==> src/rtl/dir_request_sequencer_if.sv <==
// dir_request_sequencer_if: request/issue bus; slave = sequencer, master = upstream source + directory
interface dir_request_sequencer_if;
  logic       req_valid_i;
  logic       req_ready_o;
  logic [3:0] req_address_i;
  logic [1:0] req_op_i;
  logic [1:0] req_proc_i;
  logic [3:0] req_data_i;
  logic [3:0] address_test_o;
  logic [1:0] write_or_read_o;
  logic [1:0] processor_o;
  logic [3:0] data_test_o;
  logic       txn_done_i;
  logic       busy_o;
  logic [2:0] count_o;
  logic       bad_req_o;
  logic       timed_out_o;
  modport slave (
    input  req_valid_i, req_address_i, req_op_i, req_proc_i, req_data_i, txn_done_i,
    output req_ready_o, address_test_o, write_or_read_o, processor_o, data_test_o,
           busy_o, count_o, bad_req_o, timed_out_o
  );
  modport master (
    output req_valid_i, req_address_i, req_op_i, req_proc_i, req_data_i, txn_done_i,
    input  req_ready_o, address_test_o, write_or_read_o, processor_o, data_test_o,
           busy_o, count_o, bad_req_o, timed_out_o
  );
endinterface

==> src/rtl/dir_request_sequencer.sv <==
// dir_request_sequencer: FIFO-buffered, one-at-a-time issuer of memory requests (clk, rst async high, bus = request/issue interface)
module dir_request_sequencer #(
  parameter int DEPTH   = 4,
  parameter int TIMEOUT = 15
) (
  input logic clk,
  input logic rst,
  dir_request_sequencer_if.slave bus
);
  typedef enum logic [1:0] {IDLE, WAIT, GAP} state_t;
  localparam int PW = $clog2(DEPTH);
  localparam logic [2:0] FULL = 3'(DEPTH);
  localparam logic [3:0] TO_LAST = 4'(TIMEOUT - 1);
  logic [11:0]   mem_q [DEPTH];
  logic [PW-1:0] wr_ptr_q, rd_ptr_q;
  logic [2:0]    count_q, count_d;
  state_t        state_q;
  logic [3:0]    timer_q, addr_q, data_q;
  logic [1:0]    op_q, proc_q;
  logic          bad_q, timed_out_q;
  logic          legal, accept, push, pop;
  assign legal = (bus.req_address_i inside {[4'd1:4'd8]}) &&
                 (bus.req_op_i inside {2'b01, 2'b10}) &&
                 (bus.req_proc_i inside {2'b01, 2'b10});
  // Ready looks only at occupancy, so a full FIFO refuses even while popping
  assign bus.req_ready_o = count_q != FULL;
  assign accept = bus.req_valid_i && bus.req_ready_o;
  assign push = accept && legal;
  assign pop = state_q == IDLE && count_q != '0;
  assign count_d = count_q + 3'(push) - 3'(pop);
  always_ff @(posedge clk)
    if (push) mem_q[wr_ptr_q] <= {bus.req_address_i, bus.req_op_i, bus.req_proc_i,
                                  bus.req_op_i == 2'b10 ? bus.req_data_i : 4'd0};
  always_ff @(posedge clk or posedge rst)
    if (rst) begin
      wr_ptr_q <= '0;
      rd_ptr_q <= '0;
      count_q  <= '0;
    end else begin
      wr_ptr_q <= push ? wr_ptr_q + PW'(1) : wr_ptr_q;
      rd_ptr_q <= pop ? rd_ptr_q + PW'(1) : rd_ptr_q;
      count_q  <= count_d;
    end
  always_ff @(posedge clk or posedge rst)
    if (rst) begin
      state_q     <= IDLE;
      timer_q     <= '0;
      addr_q      <= '0;
      op_q        <= '0;
      proc_q      <= '0;
      data_q      <= '0;
      bad_q       <= 1'b0;
      timed_out_q <= 1'b0;
    end else begin
      bad_q <= accept && !legal;
      case (state_q)
        IDLE: if (pop) begin
          {addr_q, op_q, proc_q, data_q} <= mem_q[rd_ptr_q];
          timer_q <= '0;
          state_q <= WAIT;
        end
        WAIT: if (bus.txn_done_i || timer_q == TO_LAST) begin
          // Done wins over a coincident timeout
          timed_out_q <= timed_out_q || !bus.txn_done_i;
          {addr_q, op_q, proc_q, data_q} <= '0;
          state_q <= GAP;
        end else timer_q <= timer_q + 4'd1;
        default: state_q <= IDLE;
      endcase
    end
  assign bus.address_test_o  = addr_q;
  assign bus.write_or_read_o = op_q;
  assign bus.processor_o     = proc_q;
  assign bus.data_test_o     = data_q;
  assign bus.busy_o          = state_q != IDLE || count_q != '0;
  assign bus.count_o         = count_q;
  assign bus.bad_req_o       = bad_q;
  assign bus.timed_out_o     = timed_out_q;
endmodule

==> src/flat_wrapper.sv <==
// flat-port wrapper written by rule: the top's interface ports become plain ports
module dir_request_sequencer_flat 
#(
  parameter int DEPTH   = 4,
  parameter int TIMEOUT = 15
)
  (clk, rst, bus_req_valid_i, bus_req_address_i, bus_req_op_i, bus_req_proc_i, bus_req_data_i, bus_txn_done_i, bus_req_ready_o, bus_address_test_o, bus_write_or_read_o, bus_processor_o, bus_data_test_o, bus_busy_o, bus_count_o, bus_bad_req_o, bus_timed_out_o);
  dir_request_sequencer_if bus_i ();
  input logic clk;
  input logic rst;
  input wire logic [$bits(bus_i.req_valid_i)-1:0] bus_req_valid_i;
  input wire logic [$bits(bus_i.req_address_i)-1:0] bus_req_address_i;
  input wire logic [$bits(bus_i.req_op_i)-1:0] bus_req_op_i;
  input wire logic [$bits(bus_i.req_proc_i)-1:0] bus_req_proc_i;
  input wire logic [$bits(bus_i.req_data_i)-1:0] bus_req_data_i;
  input wire logic [$bits(bus_i.txn_done_i)-1:0] bus_txn_done_i;
  output wire logic [$bits(bus_i.req_ready_o)-1:0] bus_req_ready_o;
  output wire logic [$bits(bus_i.address_test_o)-1:0] bus_address_test_o;
  output wire logic [$bits(bus_i.write_or_read_o)-1:0] bus_write_or_read_o;
  output wire logic [$bits(bus_i.processor_o)-1:0] bus_processor_o;
  output wire logic [$bits(bus_i.data_test_o)-1:0] bus_data_test_o;
  output wire logic [$bits(bus_i.busy_o)-1:0] bus_busy_o;
  output wire logic [$bits(bus_i.count_o)-1:0] bus_count_o;
  output wire logic [$bits(bus_i.bad_req_o)-1:0] bus_bad_req_o;
  output wire logic [$bits(bus_i.timed_out_o)-1:0] bus_timed_out_o;
  assign bus_i.req_valid_i = bus_req_valid_i;
  assign bus_i.req_address_i = bus_req_address_i;
  assign bus_i.req_op_i = bus_req_op_i;
  assign bus_i.req_proc_i = bus_req_proc_i;
  assign bus_i.req_data_i = bus_req_data_i;
  assign bus_i.txn_done_i = bus_txn_done_i;
  assign bus_req_ready_o = bus_i.req_ready_o;
  assign bus_address_test_o = bus_i.address_test_o;
  assign bus_write_or_read_o = bus_i.write_or_read_o;
  assign bus_processor_o = bus_i.processor_o;
  assign bus_data_test_o = bus_i.data_test_o;
  assign bus_busy_o = bus_i.busy_o;
  assign bus_count_o = bus_i.count_o;
  assign bus_bad_req_o = bus_i.bad_req_o;
  assign bus_timed_out_o = bus_i.timed_out_o;
  dir_request_sequencer #(.DEPTH(DEPTH), .TIMEOUT(TIMEOUT)) u_core (.clk(clk), .rst(rst), .bus(bus_i));
endmodule
==> config.mk <==
export PLATFORM = asap7
export DESIGN_NAME = dir_request_sequencer_flat
export DESIGN_NICKNAME = d
export VERILOG_FILES = /design/src/rtl/dir_request_sequencer_if.sv /design/src/rtl/dir_request_sequencer.sv /design/src/flat_wrapper.sv
export SDC_FILE = /design/constraint.sdc
export NUM_CORES = 1
export LEC_CHECK = 0
export ABC_AREA = 1
export BUFFER_PORTS_ARGS = -buffer_cell BUFx2_ASAP7_75t_R
export CORE_MARGIN = 0.75
export CORE_UTILIZATION = 50
export CORNER = BC
export DETAILED_ROUTE_END_ITERATION = 8
export MAX_ROUTING_LAYER = M5
export PLACE_DENSITY = 0.68
export SYNTH_ARGS = -nofsm -noshare
export SYNTH_HDL_FRONTEND = slang
export SYNTH_SLANG_ARGS = --single-unit
==> constraint.sdc <==
# times in ps, capacitances in fF
create_clock -name clk -period 610 [get_ports clk]
set_input_delay 122 -clock clk [delete_from_list [all_inputs] [get_ports clk]]
set_output_delay 122 -clock clk [all_outputs]
set_load 1 [all_outputs]
After elaboration in Yosys (flattened, before gate mapping)
Memory sizes are Yosys's and may differ from the RTL's.
Cells that the tools add are included.
{"block": "classes", "n_mux": 19, "magnitude_cmp": 2, "eq_ne": 10, "n_reduce_logical": 22, "n_addsub": 5}
{"op": "4-bit two-way mux", "n": 6}
{"op": "4-bit one-hot mux with 2 select lines", "n": 3}
{"op": "2-bit one-hot mux with 2 select lines", "n": 3}
{"op": "2-bit two-way mux", "n": 5}
{"op": "2-bit nonzero test", "n": 4}
{"op": "1-bit logical AND", "n": 7}
{"op": "2-bit by 1-bit equality test with 1-bit output, second input constant", "n": 3}
{"op": "3-bit AND reduction", "n": 2}
{"op": "2-bit by 1-bit adder with 2-bit output, second input constant", "n": 2}
{"op": "4-bit by 1-bit adder with 4-bit output, second input constant", "n": 1}
{"op": "2-bit equality test, second input constant", "n": 2}
{"op": "4-bit equality test, second input constant", "n": 1}
{"op": "4-bit by 1-bit >= comparator with 1-bit output, second input constant", "n": 1}
{"op": "4-bit less-or-equal comparator, second input constant", "n": 1}
{"op": "2-bit by 1-bit inequality test with 1-bit output, second input constant", "n": 2}
{"op": "2-bit AND reduction", "n": 2}
{"op": "3-bit by 1-bit adder with 3-bit output", "n": 1}
{"op": "1-bit logical OR", "n": 3}
{"op": "3-bit inequality test, second input constant", "n": 1}
{"op": "3-bit nonzero test", "n": 1}
{"op": "3-bit by 1-bit subtractor with 3-bit output", "n": 1}
{"op": "1-bit zero test", "n": 2}
{"op": "2-bit zero test", "n": 1}
{"op": "1-bit two-way mux", "n": 2}
{"op": "2-bit inequality test, second input constant", "n": 1}
{"block": "totals", "memories": 1, "regBits": 27, "ramBits": 48, "wordCells": 70}
{"memory": "u_core.mem_q", "depth": 4, "word_bits": 12, "read_ports": 1, "rd_clocked_by_memory_dff": 0, "write_ports": 1, "line": "dir_request_sequencer.sv:14", "source": "logic [11:0] mem_q [DEPTH];"}

Logic depth before layout (Yosys ltp)
Gate-level depths: netlist of the first run.
{"block": "depth", "ltp_word": 7, "ltp_mapped": 10, "depth_no_buf": 10}

Worst setup path after synthesis of the first run
No wires, ideal clock.
{"block": "synth_path", "kind": "input to register", "from": "input bus_req_proc_i[1]", "to": "register u_core.count_q[2] (netlist: u_core.bus.count_o[2])", "t_required_ps": 595.3, "path_buffers": 1, "path_slack_ps": 287.6, "cell_stages": 10, "arrival_time_ps": 307.7, "setup_time_ps": 14.7, "path_cell_list": "BUFx3 -> XOR2x2 -> NAND2x2 -> INVx2 -> NAND3x2 -> INVx1 -> NAND2x1 -> FAx1 -> XOR2x2 -> XOR2x2"}
{"block": "synth_between", "elab_chain_cells": 6, "elab_cells_between_ends": 7, "cone_classes": "add/sub (2); eq/ne (2); reduce/logical (3)"}
{"item": "from (decl)", "line": "flat_wrapper.sv:14", "source": "input wire logic [$bits(bus_i.req_proc_i)-1:0] bus_req_proc_i;"}
{"item": "2-bit by 1-bit equality test with 1-bit output or 2-bit equality test (tied branches)", "line": "dir_request_sequencer.sv:24", "source": "(bus.req_proc_i inside {2'b01, 2'b10});"}
{"item": "2-bit nonzero test *", "line": "dir_request_sequencer.sv:24"}
{"item": "1-bit logical AND *", "line": "dir_request_sequencer.sv:23", "source": "(bus.req_op_i inside {2'b01, 2'b10}) &&"}
{"item": "1-bit logical AND *", "line": "dir_request_sequencer.sv:28", "source": "assign push = accept && legal;"}
{"item": "3-bit by 1-bit adder with 3-bit output *", "line": "dir_request_sequencer.sv:30", "source": "assign count_d = count_q + 3'(push) - 3'(pop);"}
{"item": "3-bit by 1-bit subtractor with 3-bit output *", "line": "dir_request_sequencer.sv:30"}
{"item": "named net u_core.count_d[2]", "line": "dir_request_sequencer.sv:16", "source": "logic [2:0] count_q, count_d;"}
{"item": "to (signal assigned)", "line": "dir_request_sequencer.sv:42", "source": "count_q <= count_d;"}
{"item": "to (decl)", "line": "dir_request_sequencer.sv:16"}
The timed path passes the listed nets; every way through them passes the cells marked *.
A chain may end at the register's enable or synchronous reset.

Final worst setup path of the first run
{"block": "layout_path", "from": "input bus_req_op_i[1]", "to": "memory u_core.mem_q[1][0]"}
{"block": "layout_between", "elab_chain_cells": 7, "elab_cells_between_ends": 9, "cone_classes": "eq/ne (2); mux (3); reduce/logical (4)"}
{"item": "from (decl)", "line": "flat_wrapper.sv:13", "source": "input wire logic [$bits(bus_i.req_op_i)-1:0] bus_req_op_i;"}
{"item": "2-bit by 1-bit equality test with 1-bit output or 2-bit equality test (tied branches)", "line": "dir_request_sequencer.sv:23, dir_request_sequencer.sv:33"}
{"item": "2-bit nonzero test", "line": "dir_request_sequencer.sv:23"}
{"item": "1-bit logical AND", "line": "dir_request_sequencer.sv:22", "source": "assign legal = (bus.req_address_i inside {[4'd1:4'd8]}) &&"}
{"item": "1-bit logical AND", "line": "dir_request_sequencer.sv:23"}
{"item": "1-bit logical AND", "line": "dir_request_sequencer.sv:28"}
{"item": "1-bit two-way mux", "line": "dir_request_sequencer.sv:32", "source": "if (push) mem_q[wr_ptr_q] <= {bus.req_address_i, bus.req_op_i, bus.req_proc_i,"}
{"item": "1-bit two-way mux", "line": "dir_request_sequencer.sv:33", "source": "bus.req_op_i == 2'b10 ? bus.req_data_i : 4'd0};"}
{"item": "to (decl)", "line": "dir_request_sequencer.sv:14"}
Several ways; a longest one is shown, not always the timed one.

==> impl_results.md, run 1 <==
- Outcome: finished clean
- Cell taking the most area after synthesis: DFFHQNx1
- Xor-xnor portion of the synthesized cell area: approximately 2.3%
- Post-CTS setup buffers: 0
- Hold Slack: between 30 and 40 ps
- Yosys warns: 1
- Routed wl M4: between 50 and 60 µm
- Post-synthesis sequential area ratio: 39.19%
- Worst-path maximum fanout: 28
- Pwr Density: about 14,000 mW/mm²
- Area delta synth->final: 7.734%
- Die ar.: around 160 µm²
- Fill cells: roughly 660
- Gr usage total: 11.45%
- Layout cell share with drive strength beyond 1: around 20%
- Cell variety after synth: 26
- Longest Clk Path Bufs: 2
- F_max: between 2000 and 3000 MHz
- Site Rows: 40
- Area share of the largest cell type after synthesis: a little under a quarter
- Register bit total from synthesis: 75
- Gr ovfl total: 0
- Synthesized-area fraction occupied by adder cells: 0.3301%
- Post-cts sizing count: 0
- Initial DRC Count: 66
- Period utilization: a little over 60%
- Core ar.: 119.6 µm²
- Cts hold-fix bufs: 0
- DP Cell Count: roughly 560
- Most frequent cell after synthesis: INVx1
- Mapped Area: approximately 60 µm²
- Critical Path Sink Type: flop
- Fin cells: roughly 570
- DR pass1 iterations: 4
- CP max stage cell: NOR2x2
- Wire per inst: 1.894 µm
- Die X: roughly 13 µm
- Required time worst endpoint: approximately 650 ps
- Post-synthesis compound-gate area fraction: a little under a quarter
- Final Slew Violations: 0
- Setup TNS: 0 ps
- Crit-path max cell delay: roughly 85 ps
- Crit path kind: primary input to flop
- Num CTS Buffers: 9
- Synth top area cells: DFFHQNx1 (23%), DFFASRHQNx1 (17%), OAI21x1 (11%)
- Worst-skew pair later-pin latency: 48 ps
- HPWL after detailed placement: ~770 µm
- Vias in the first global route: 3,497
- Gate Count Post-Synth: about 450
- Final hold violation count: 0
- Fin crit period: ~380 ps
- Relative slew margins: 46.09%
- CP top delay family: simple AND/OR/NAND/NOR gates
- Synth cell count leaders: INVx1 (82), OAI21x1 (60), DFFHQNx1 (48), AO21x1 (41), NAND2x1 (33)
- Hold/Removal Path Class: flop to flop
- CP cell instances: BUFx2, XOR2x2, NAND2x2, INVx2, NAND3x2, NOR2x2, NAND2x2, AOI21x1
- # H-tree levels: 3
- Ys async rst share: 36.00%
- Die height: between 10 and 15 µm
- Root buffer cell: BUFx4
- Worst Max-Slew Pin Slew: ~170 ps
- Via count: approximately 3,600
- Port bufs: 34
- Num ports: 35
- WL final: 1087 µm
- Clock skew: between 3 and 4 ps
- Vias per cell: between 6 and 7
- Net count, final: slightly above 500
- CTS tree: done
- Pin count of the biggest net entering global routing: 29
- Sum of buffers and inverters on the critical path: 2
- Final core utilization: a little under three fifths
- Number of routed nets with antenna violations: 0
- Main flop type after synthesis: DFFHQNx1
- M2 WL: 435 µm
- MaxCap Viol Count: 0
- Critical path launch point type: primary input
- Drt drc: 0
- Clock slew at reported path FFs: around 19 ps
- Mapped Avg Cell Area: between 0.1 and 0.15 µm²
- CTS Sinks: between 70 and 80
- RSZ-0062 raised after global routing: no
- Final Setup Violations: 0
- Simple logic cell fraction of the synthesized area: around 24%
- Largest family of logic cells by synthesized area: simple AND/OR/NAND/NOR gates
- CP most frequent cell: NAND2x2
- ANT cells: 0
- Maximum VDD drop: 5795 µV
- Initial Utilization: about half
- M3 WL post-DR: about 570 µm
- RePlAce Congestion: 0.6085
- LEAKAGE: ~34 nW
- First-pass GRT wire length: 1763 µm
- Worst path arrival time: 420 ps
==> per-stage QoR <==
step	power, mW	cell area, µm²	setup WS [ps]
finish	0.9427	66.62	234.1
global route	0.9798	66.62	224.0
CTS	0.9487	66.62	235.1
detailed placement	0.8309	65.01	177.0
global placement	0.8251	65.01	182.1
floorplan	0.7799	62.97	287.6
==> power breakdown <==
part           switching [mW]  total (mW)  internal (mW)
clock                  0.0724       0.122         0.0496
combinational           0.267       0.451          0.184
sequential             0.0599       0.370          0.310
total                   0.399       0.943          0.544
==> cells by family (layout without fill, tap and decap cells) <==
| logic type | after synthesis | count (layout) |
|---|---|---|
| AOI/OAI and AO/OA | 133 | 133 |
| xor gates and xnor gates | 9 | 9 |
| adders and majority gates | 1 | 1 |
| buffers and inverters | 114 | 135 |
| DFF | 75 | 75 |
| other | 1 | 27 |
| and+or+nand+nor | 114 | 114 |
==> path summary, 6_finish.rpt <==
kind / startpoint / endpoint / slack (ps) / cells after the start
setup / recovery: bus_req_op_i[1] / u_core.mem_q[1][0] / 234 / 8
hold / removal: u_core.mem_q[1][11] / u_core.mem_q[1][11] / 35 / 1
setup reg to reg: u_core.bus.count_o[2] / u_core.mem_q[1][0] / 292 / 5
hold reg to reg: u_core.mem_q[1][11] / u_core.mem_q[1][11] / 35 / 1
max in group asynchronous: rst / u_core.timer_q[3] / 466 / 2
min in group asynchronous: rst / u_core.wr_ptr_q[0] / 116 / 2
==> per-layer routing <==
metal / global-route usage, % / vias up / share of wire, %
M5: 2.474 / 0 / 2.4
M1: - / 1463 / -
M4: 1.752 / 39 / 5.0
M6: - / 0 / 0
M7: - / - / 0
M2: 20.33 / 1997 / 40
M3: 18.21 / 122 / 52
==> worst reg2reg max path: stages (launching register included) <==
cell and delay (ps):
DFFASRHQNx1 54, OA21x2 32, NAND3x2 70, NOR2x2 87
NAND2x2 59, AOI21x1 15
==> sequential cells by signal, summed over array words and instances, names as in the netlist <==
signal                      count
u_core.mem_q                   48
u_core.bus.address_test_o       4
u_core.bus.data_test_o          4
u_core.timer_q                  4
u_core.bus.count_o              3
u_core.bus.processor_o          2
u_core.bus.write_or_read_o      2
u_core.rd_ptr_q                 2
u_core.state_q                  2
u_core.wr_ptr_q                 2
u_core.bus.bad_req_o            1
u_core.bus.timed_out_o          1
==> layout by cell type, fill, tap and decap left out, types with 12 or more instances in the layout <==
master and count:
INVx1 82, OAI21x1 60, NOR2x1 12, NAND3x1 16, DFFHQNx1 48, AND2x2 16, NAND2x1 33, AO22x1 12
AO21x1 41, NOR3x1 13, AOI21x1 18, BUFx2 34, TIEHIx1 27, DFFASRHQNx1 27
==> area by class of cell <==
class	count	area [µm²]	area share [%]
tie	27	1.181	1.773
inverter	83	3.645	5.472
tap	80	2.333	3.502
clock buffer	11	1.152	1.729
clock inverter	5	0.4520	0.6785
sequential	75	24.23	36.38
timing repair buffer	36	2.654	3.983
multi-input combinational	257	30.97	46.49
No activity file was read; power rests on OpenSTA's default activity.
==> run 2, diff against run 1 <==
- clock period: 610 -> 350 ps (I/O delays scaled with it)
==> impl_results.md, run 2 (synthesis results as in run 1) <==
- Outcome: finished clean
- Crit path kind: flop to output port
- WL final: approximately 1100 µm
- Drt drc: 0
- CP most frequent cell: NAND2x1
- Hold/Removal Path Class: flop to flop
- Num ports: 35
- Final Setup Violations: 0
- Final hold violation count: 0
- P_sw: ~700 µW
- ANT cells: 0
- Post-cts sizing count: 0
- Port bufs: 34
- Clk pwr share: 11.9%
- Layout cell share with drive strength beyond 1: between 20% and 30%
- Final Slew Violations: 0
- Initial DRC Count: 43
- Worst-path maximum fanout: 6
- LEAKAGE: between 30 and 40 nW
- Crit-path max cell delay: 46 ps
- Net count, final: approximately 510
- Area delta synth->final: 8.417%
- Fill cells: ~660
- Die height: about 13 µm
- Clock skew: 3.226 ps
- DR pass1 iterations: 3
- Commonest cells after routing, fill and taps aside: INVx1 (82), OAI21x1 (60), DFFHQNx1 (48), AO21x1 (41), BUFx2 (36)
- M3 WL post-DR: between 500 and 600 µm
- Sw Share: roughly 42%
- Initial Utilization: around 52%
- Pwr Density: between 20,000 and 25,000 mW/mm²
- Commonest non-fill, non-tap cell in the layout: INVx1
- M2 WL: between 400 and 500 µm
- Via count: ~3,700
- Worst path arrival time: ~180 ps
- Num CTS Buffers: 9
- Required time worst endpoint: 280 ps
- Seq pwr share: a little under two fifths
- Pre-CTS setup slack: ~59 ps
- Die X: approximately 13 µm
- Vias in the first global route: 3,626
- Worst Max-Slew Pin Slew: between 150 and 200 ps
- CTS tree: done
- Gr usage total: a little under an eighth
- HPWL after detailed placement: between 700 and 800 µm
- Period utilization: a little over two thirds
- Post-CTS setup buffers: 0
- Fin crit period: 247.6 ps
- Max reg flops: 48
- Reg with most FFs: u_core.mem_q
- Gr ovfl total: 0
- Gate power share: between 50% and 60%
- First-pass GRT wire length: 1806 µm
- Worst-skew pair later-pin latency: between 40 and 50 ps
- CP cell instances: NAND2x1, INVx1, NAND2x1, NAND2x1, NAND2x1, BUFx2
- Post-route cell area: roughly 67 µm²
- Cts hold-fix bufs: 0
- # H-tree levels: 3
- Longest Clk Path Bufs: 2
- F_max: approximately 4000 MHz
- Pin count of the biggest net entering global routing: 28
- Clock slew at reported path FFs: between 15 and 20 ps
- MaxCap Viol Count: 0
- Critical Path Sink Type: output port
- Maximum VDD drop: roughly 10,000 µV
- Die ar.: 159.3 µm²
- Relative slew margins: a little under half
- Placed cell area: between 60 and 70 µm²
- Number of routed nets with antenna violations: 0
- Core ar.: 119.6 µm²
- Wire per inst: around 1.9 µm
- PnR worst setup slack: around 100 ps
- CTS Sinks: 75
- RSZ-0062 raised after global routing: no
- Vias per cell: 6.400
- Routed wl M4: roughly 52 µm
- Site Rows: 40
- Root buffer cell: BUFx4
- CP max stage cell: DFFASRHQNx1
- Int Power: ~950 µW
- RePlAce Congestion: slightly below 0.6
- Setup TNS: 0 ps
- Critical path launch point type: flop
run 2: per-stage QoR:
step	hold slack, ps	instances	utilization [%]	total power, mW
6_report	36.00	580	56.07	1.642
4_1_cts	35.06	580	56.07	1.652
3_3_place_gp	35.25	564	54.87	1.456
2_1_floorplan	34.07	473	-	1.359
3_5_place_dp	35.97	564	54.87	1.465
5_1_grt	33.82	580	56.07	1.706
run 2: critical path: cells and delay by family, from the launching register on:
family                 cells  cell delay [ps]
flip-flops                 1               46
AND/OR/NAND/NOR            4               58
buffers and inverters      2               26
run 2: worst paths after layout:
path / start / end / slack, ps / cells past startpoint
setup / recovery: u_core.bus.count_o[1] / bus_busy_o / 102 / 6
hold / removal: u_core.mem_q[1][9] / u_core.mem_q[1][9] / 36 / 1
setup reg to reg: u_core.state_q[0] / u_core.bus.count_o[2] / 107 / 9
hold reg to reg: u_core.mem_q[1][9] / u_core.mem_q[1][9] / 36 / 1
max in group asynchronous: rst / u_core.timer_q[2] / 258 / 2
min in group asynchronous: rst / u_core.bus.data_test_o[0] / 64 / 2
run 2: layout make-up:
type	count	area [µm²]	share of cell area, %
tie	27	1.181	1.762
sequential	75	24.23	36.15
clock inverter	5	0.3791	0.5655
clock buffer	11	1.064	1.588
timing repair buffer	42	3.237	4.828
multi-input combinational	257	30.97	46.19
tap	80	2.333	3.480
inverter	83	3.645	5.437
run 2: layer usage:
metal / track usage [%] / share of wire [%] / up-vias
M1: - / - / 1475
M2: 20.93 / 42 / 2067
M3: 18.06 / 51 / 132
M4: 1.974 / 4.7 / 38
M5: 2.704 / 2.4 / 0
M6: - / 0 / 0
M7: - / 0 / -
run 2: power groups by stage:
stage               sequential [mW]  combinational (mW)  clock, mW
global placement              0.631               0.825          0
CTS                           0.620               0.835      0.197
floorplan                     0.623               0.736          0
global route                  0.626               0.871      0.209
detailed placement            0.632               0.833          0
finish                        0.619               0.829      0.195
==> run 3, diff against run 2 <==
- clock period: 350 -> 240 ps (I/O delays scaled with it)
==> impl_results.md, run 3 (synthesis results as in run 1) <==
- Num CTS Buffers: 9
- Via count: approximately 3,800
- Worst Max-Slew Pin Slew: between 100 and 150 ps
- LEAKAGE: about 36 nW
- Cts hold-fix bufs: 0
- Die X: approximately 13 µm
- Outcome: finished clean
- Reg with most FFs: u_core.mem_q
- Worst-path maximum fanout: 3
- Net count, final: between 500 and 600
- Tot Pwr: 2.438 mW
- WL final: around 1100 µm
- Clock skew: about 3.6 ps
- Die height: between 10 and 15 µm
- Int Power: about 1.4 mW
- F_max: between 4000 and 5000 MHz
- Final Slew Violations: 0
- Core ar.: around 120 µm²
- Layout cell share with drive strength beyond 1: between 20% and 30%
- Num ports: 35
- CP Depth: 7
- RePlAce Congestion: 0.6164
- ANT cells: 0
- Final hold violation count: 0
- Relative slew margins: approximately three fifths
- Initial DRC Count: between 40 and 50
- Sum of buffers and inverters on the critical path: 3
- Final Setup Violations: 0
- Seq pwr share: between 30% and 40%
- CTS Sinks: 75
- Crit path kind: flop to output port
- Wire per inst: about 1.8 µm
- Vias in the first global route: roughly 3,700
- R2r endpoint: u_core.bus.count_o[2]
- R2R Path Start: u_core.state_q[0]
- Fin crit period: roughly 230 ps
- Required time worst endpoint: approximately 190 ps
- P_sw: approximately 1.0 mW
- Worst-skew pair later-pin latency: just under 50 ps
- Period utilization: between 90% and 100%
- Site Rows: 40
- Gate power share: roughly half
- Commonest cells after routing, fill and taps aside: INVx1 (81), OAI21x1 (60), DFFHQNx1 (48), AO21x1 (41), BUFx2 (36)
- RSZ-0062 raised after global routing: no
- First-pass GRT wire length: between 1500 and 2000 µm
- CP most frequent cell: NAND2x1
- Clk pwr share: roughly 12%
- Critical path launch point type: flop
- CTS tree: done
- MaxCap Viol Count: 0
- Die ar.: approximately 160 µm²
- Number of cells on the worst reg-to-reg path: 9
- Sw Share: a little over two fifths
- Gr ovfl total: 0
- Setup TNS: 0 ps
- Setup crit end: bus_busy_o
- Drt drc: 0
- Post-CTS setup buffers: 0
- Root buffer cell: BUFx4
- Longest Clk Path Bufs: 2
- Pwr Density: about 35,000 mW/mm²
- Worst setup startpoint: u_core.bus.count_o[0]
- # H-tree levels: 3
- Commonest non-fill, non-tap cell in the layout: INVx1
- CP top delay family: flip-flops
- Area delta synth->final: 11.70%
- HPWL after detailed placement: roughly 800 µm
- Crit-path max cell delay: 46 ps
- Critical Path Sink Type: output port
- Vias per cell: 6.303
- CP cell instances: NAND2x1, INVx1, NAND2x1, NAND2x1, BUFx3, NAND2x1, BUFx2
- Pin count of the biggest net entering global routing: 28
- Worst path arrival time: 179 ps
- Maximum VDD drop: between 10,000 and 15,000 µV
- Clock slew at reported path FFs: ~17 ps
- Max reg flops: between 40 and 50
- Gr usage total: 11.48%
- Port bufs: 34
- DR pass1 iterations: 4
- Post-cts sizing count: 0
- Worst R2R Setup Slack: 18 ps
- CP max stage cell: DFFASRHQNx1
- Initial Utilization: about half
- Number of routed nets with antenna violations: 0
- Hold/Removal Path Class: primary input to flop
[run 3: stage by stage]
stage	setup slack, ps	std cells	area, µm²	hold WS, ps	util [%]
finish	12.60	601	69.07	13.15	57.77
global route	1.880	601	69.07	10.35	57.77
CTS	5.547	600	68.98	11.88	57.70
detailed placement	7.948	584	67.42	36.15	56.39
global placement	10.64	584	67.42	35.57	56.39
floorplan	0.1011	473	62.99	34.07	-
[run 3: layer usage]
| metal | track usage, % | wire length [µm] | vias to the layer above | share of wire [%] |
|---|---|---|---|---|
| M7 | - | 0 | - | 0 |
| M6 | - | 0 | 0 | 0 |
| M5 | 2.832 | 27 | 0 | 2.5 |
| M4 | 1.974 | 57 | 44 | 5.3 |
| M3 | 18.56 | 564 | 124 | 52 |
| M2 | 19.49 | 430 | 2103 | 40 |
| M1 | - | - | 1517 | - |
[run 3: power groups by stage]
stage | clock network, mW | logic [mW] | registers (mW)
floorplan | 0 | 1.07 | 0.909
global placement | 0 | 1.21 | 0.929
detailed placement | 0 | 1.23 | 0.932
CTS | 0.304 | 1.23 | 0.914
global route | 0.320 | 1.29 | 0.924
finish | 0.301 | 1.23 | 0.913
[run 3: worst reg2reg max path, stage by stage (launching register included)]
cell         delay [ps]
DFFASRHQNx1          47
NAND2x1              17
INVx1                13
NAND2x1              15
NOR2x1               16
AO21x1               23
NAND2x1              15
FAx1                 16
XOR2x2               28
XOR2x2               23
[run 3: layout make-up]
type | count | area [µm²]
Fill cell | 676 | 50.49
Multi-Input combinational cell | 257 | 30.97
Sequential cell | 75 | 24.23
Timing Repair Buffer | 63 | 5.132
Inverter | 83 | 3.660
Tap cell | 80 | 2.333
Clock buffer | 12 | 1.239
Tie cell | 27 | 1.181
Clock inverter | 4 | 0.3208
[run 3: worst min-delay path by stage]
stage                     cells past startpoint  slack (ps)             endpoint           startpoint
after floorplan                               1          34  u_core.mem_q[1][11]  u_core.mem_q[1][11]
after global placement                        1          36  u_core.mem_q[1][10]  u_core.mem_q[1][10]
after detailed placement                      1          36   u_core.mem_q[1][9]   u_core.mem_q[1][9]
after CTS                                     3          12   u_core.mem_q[0][4]    bus_req_proc_i[0]
after global routing                          3          10   u_core.mem_q[0][4]    bus_req_proc_i[0]
final                                         3          13   u_core.mem_q[0][4]    bus_req_proc_i[0]
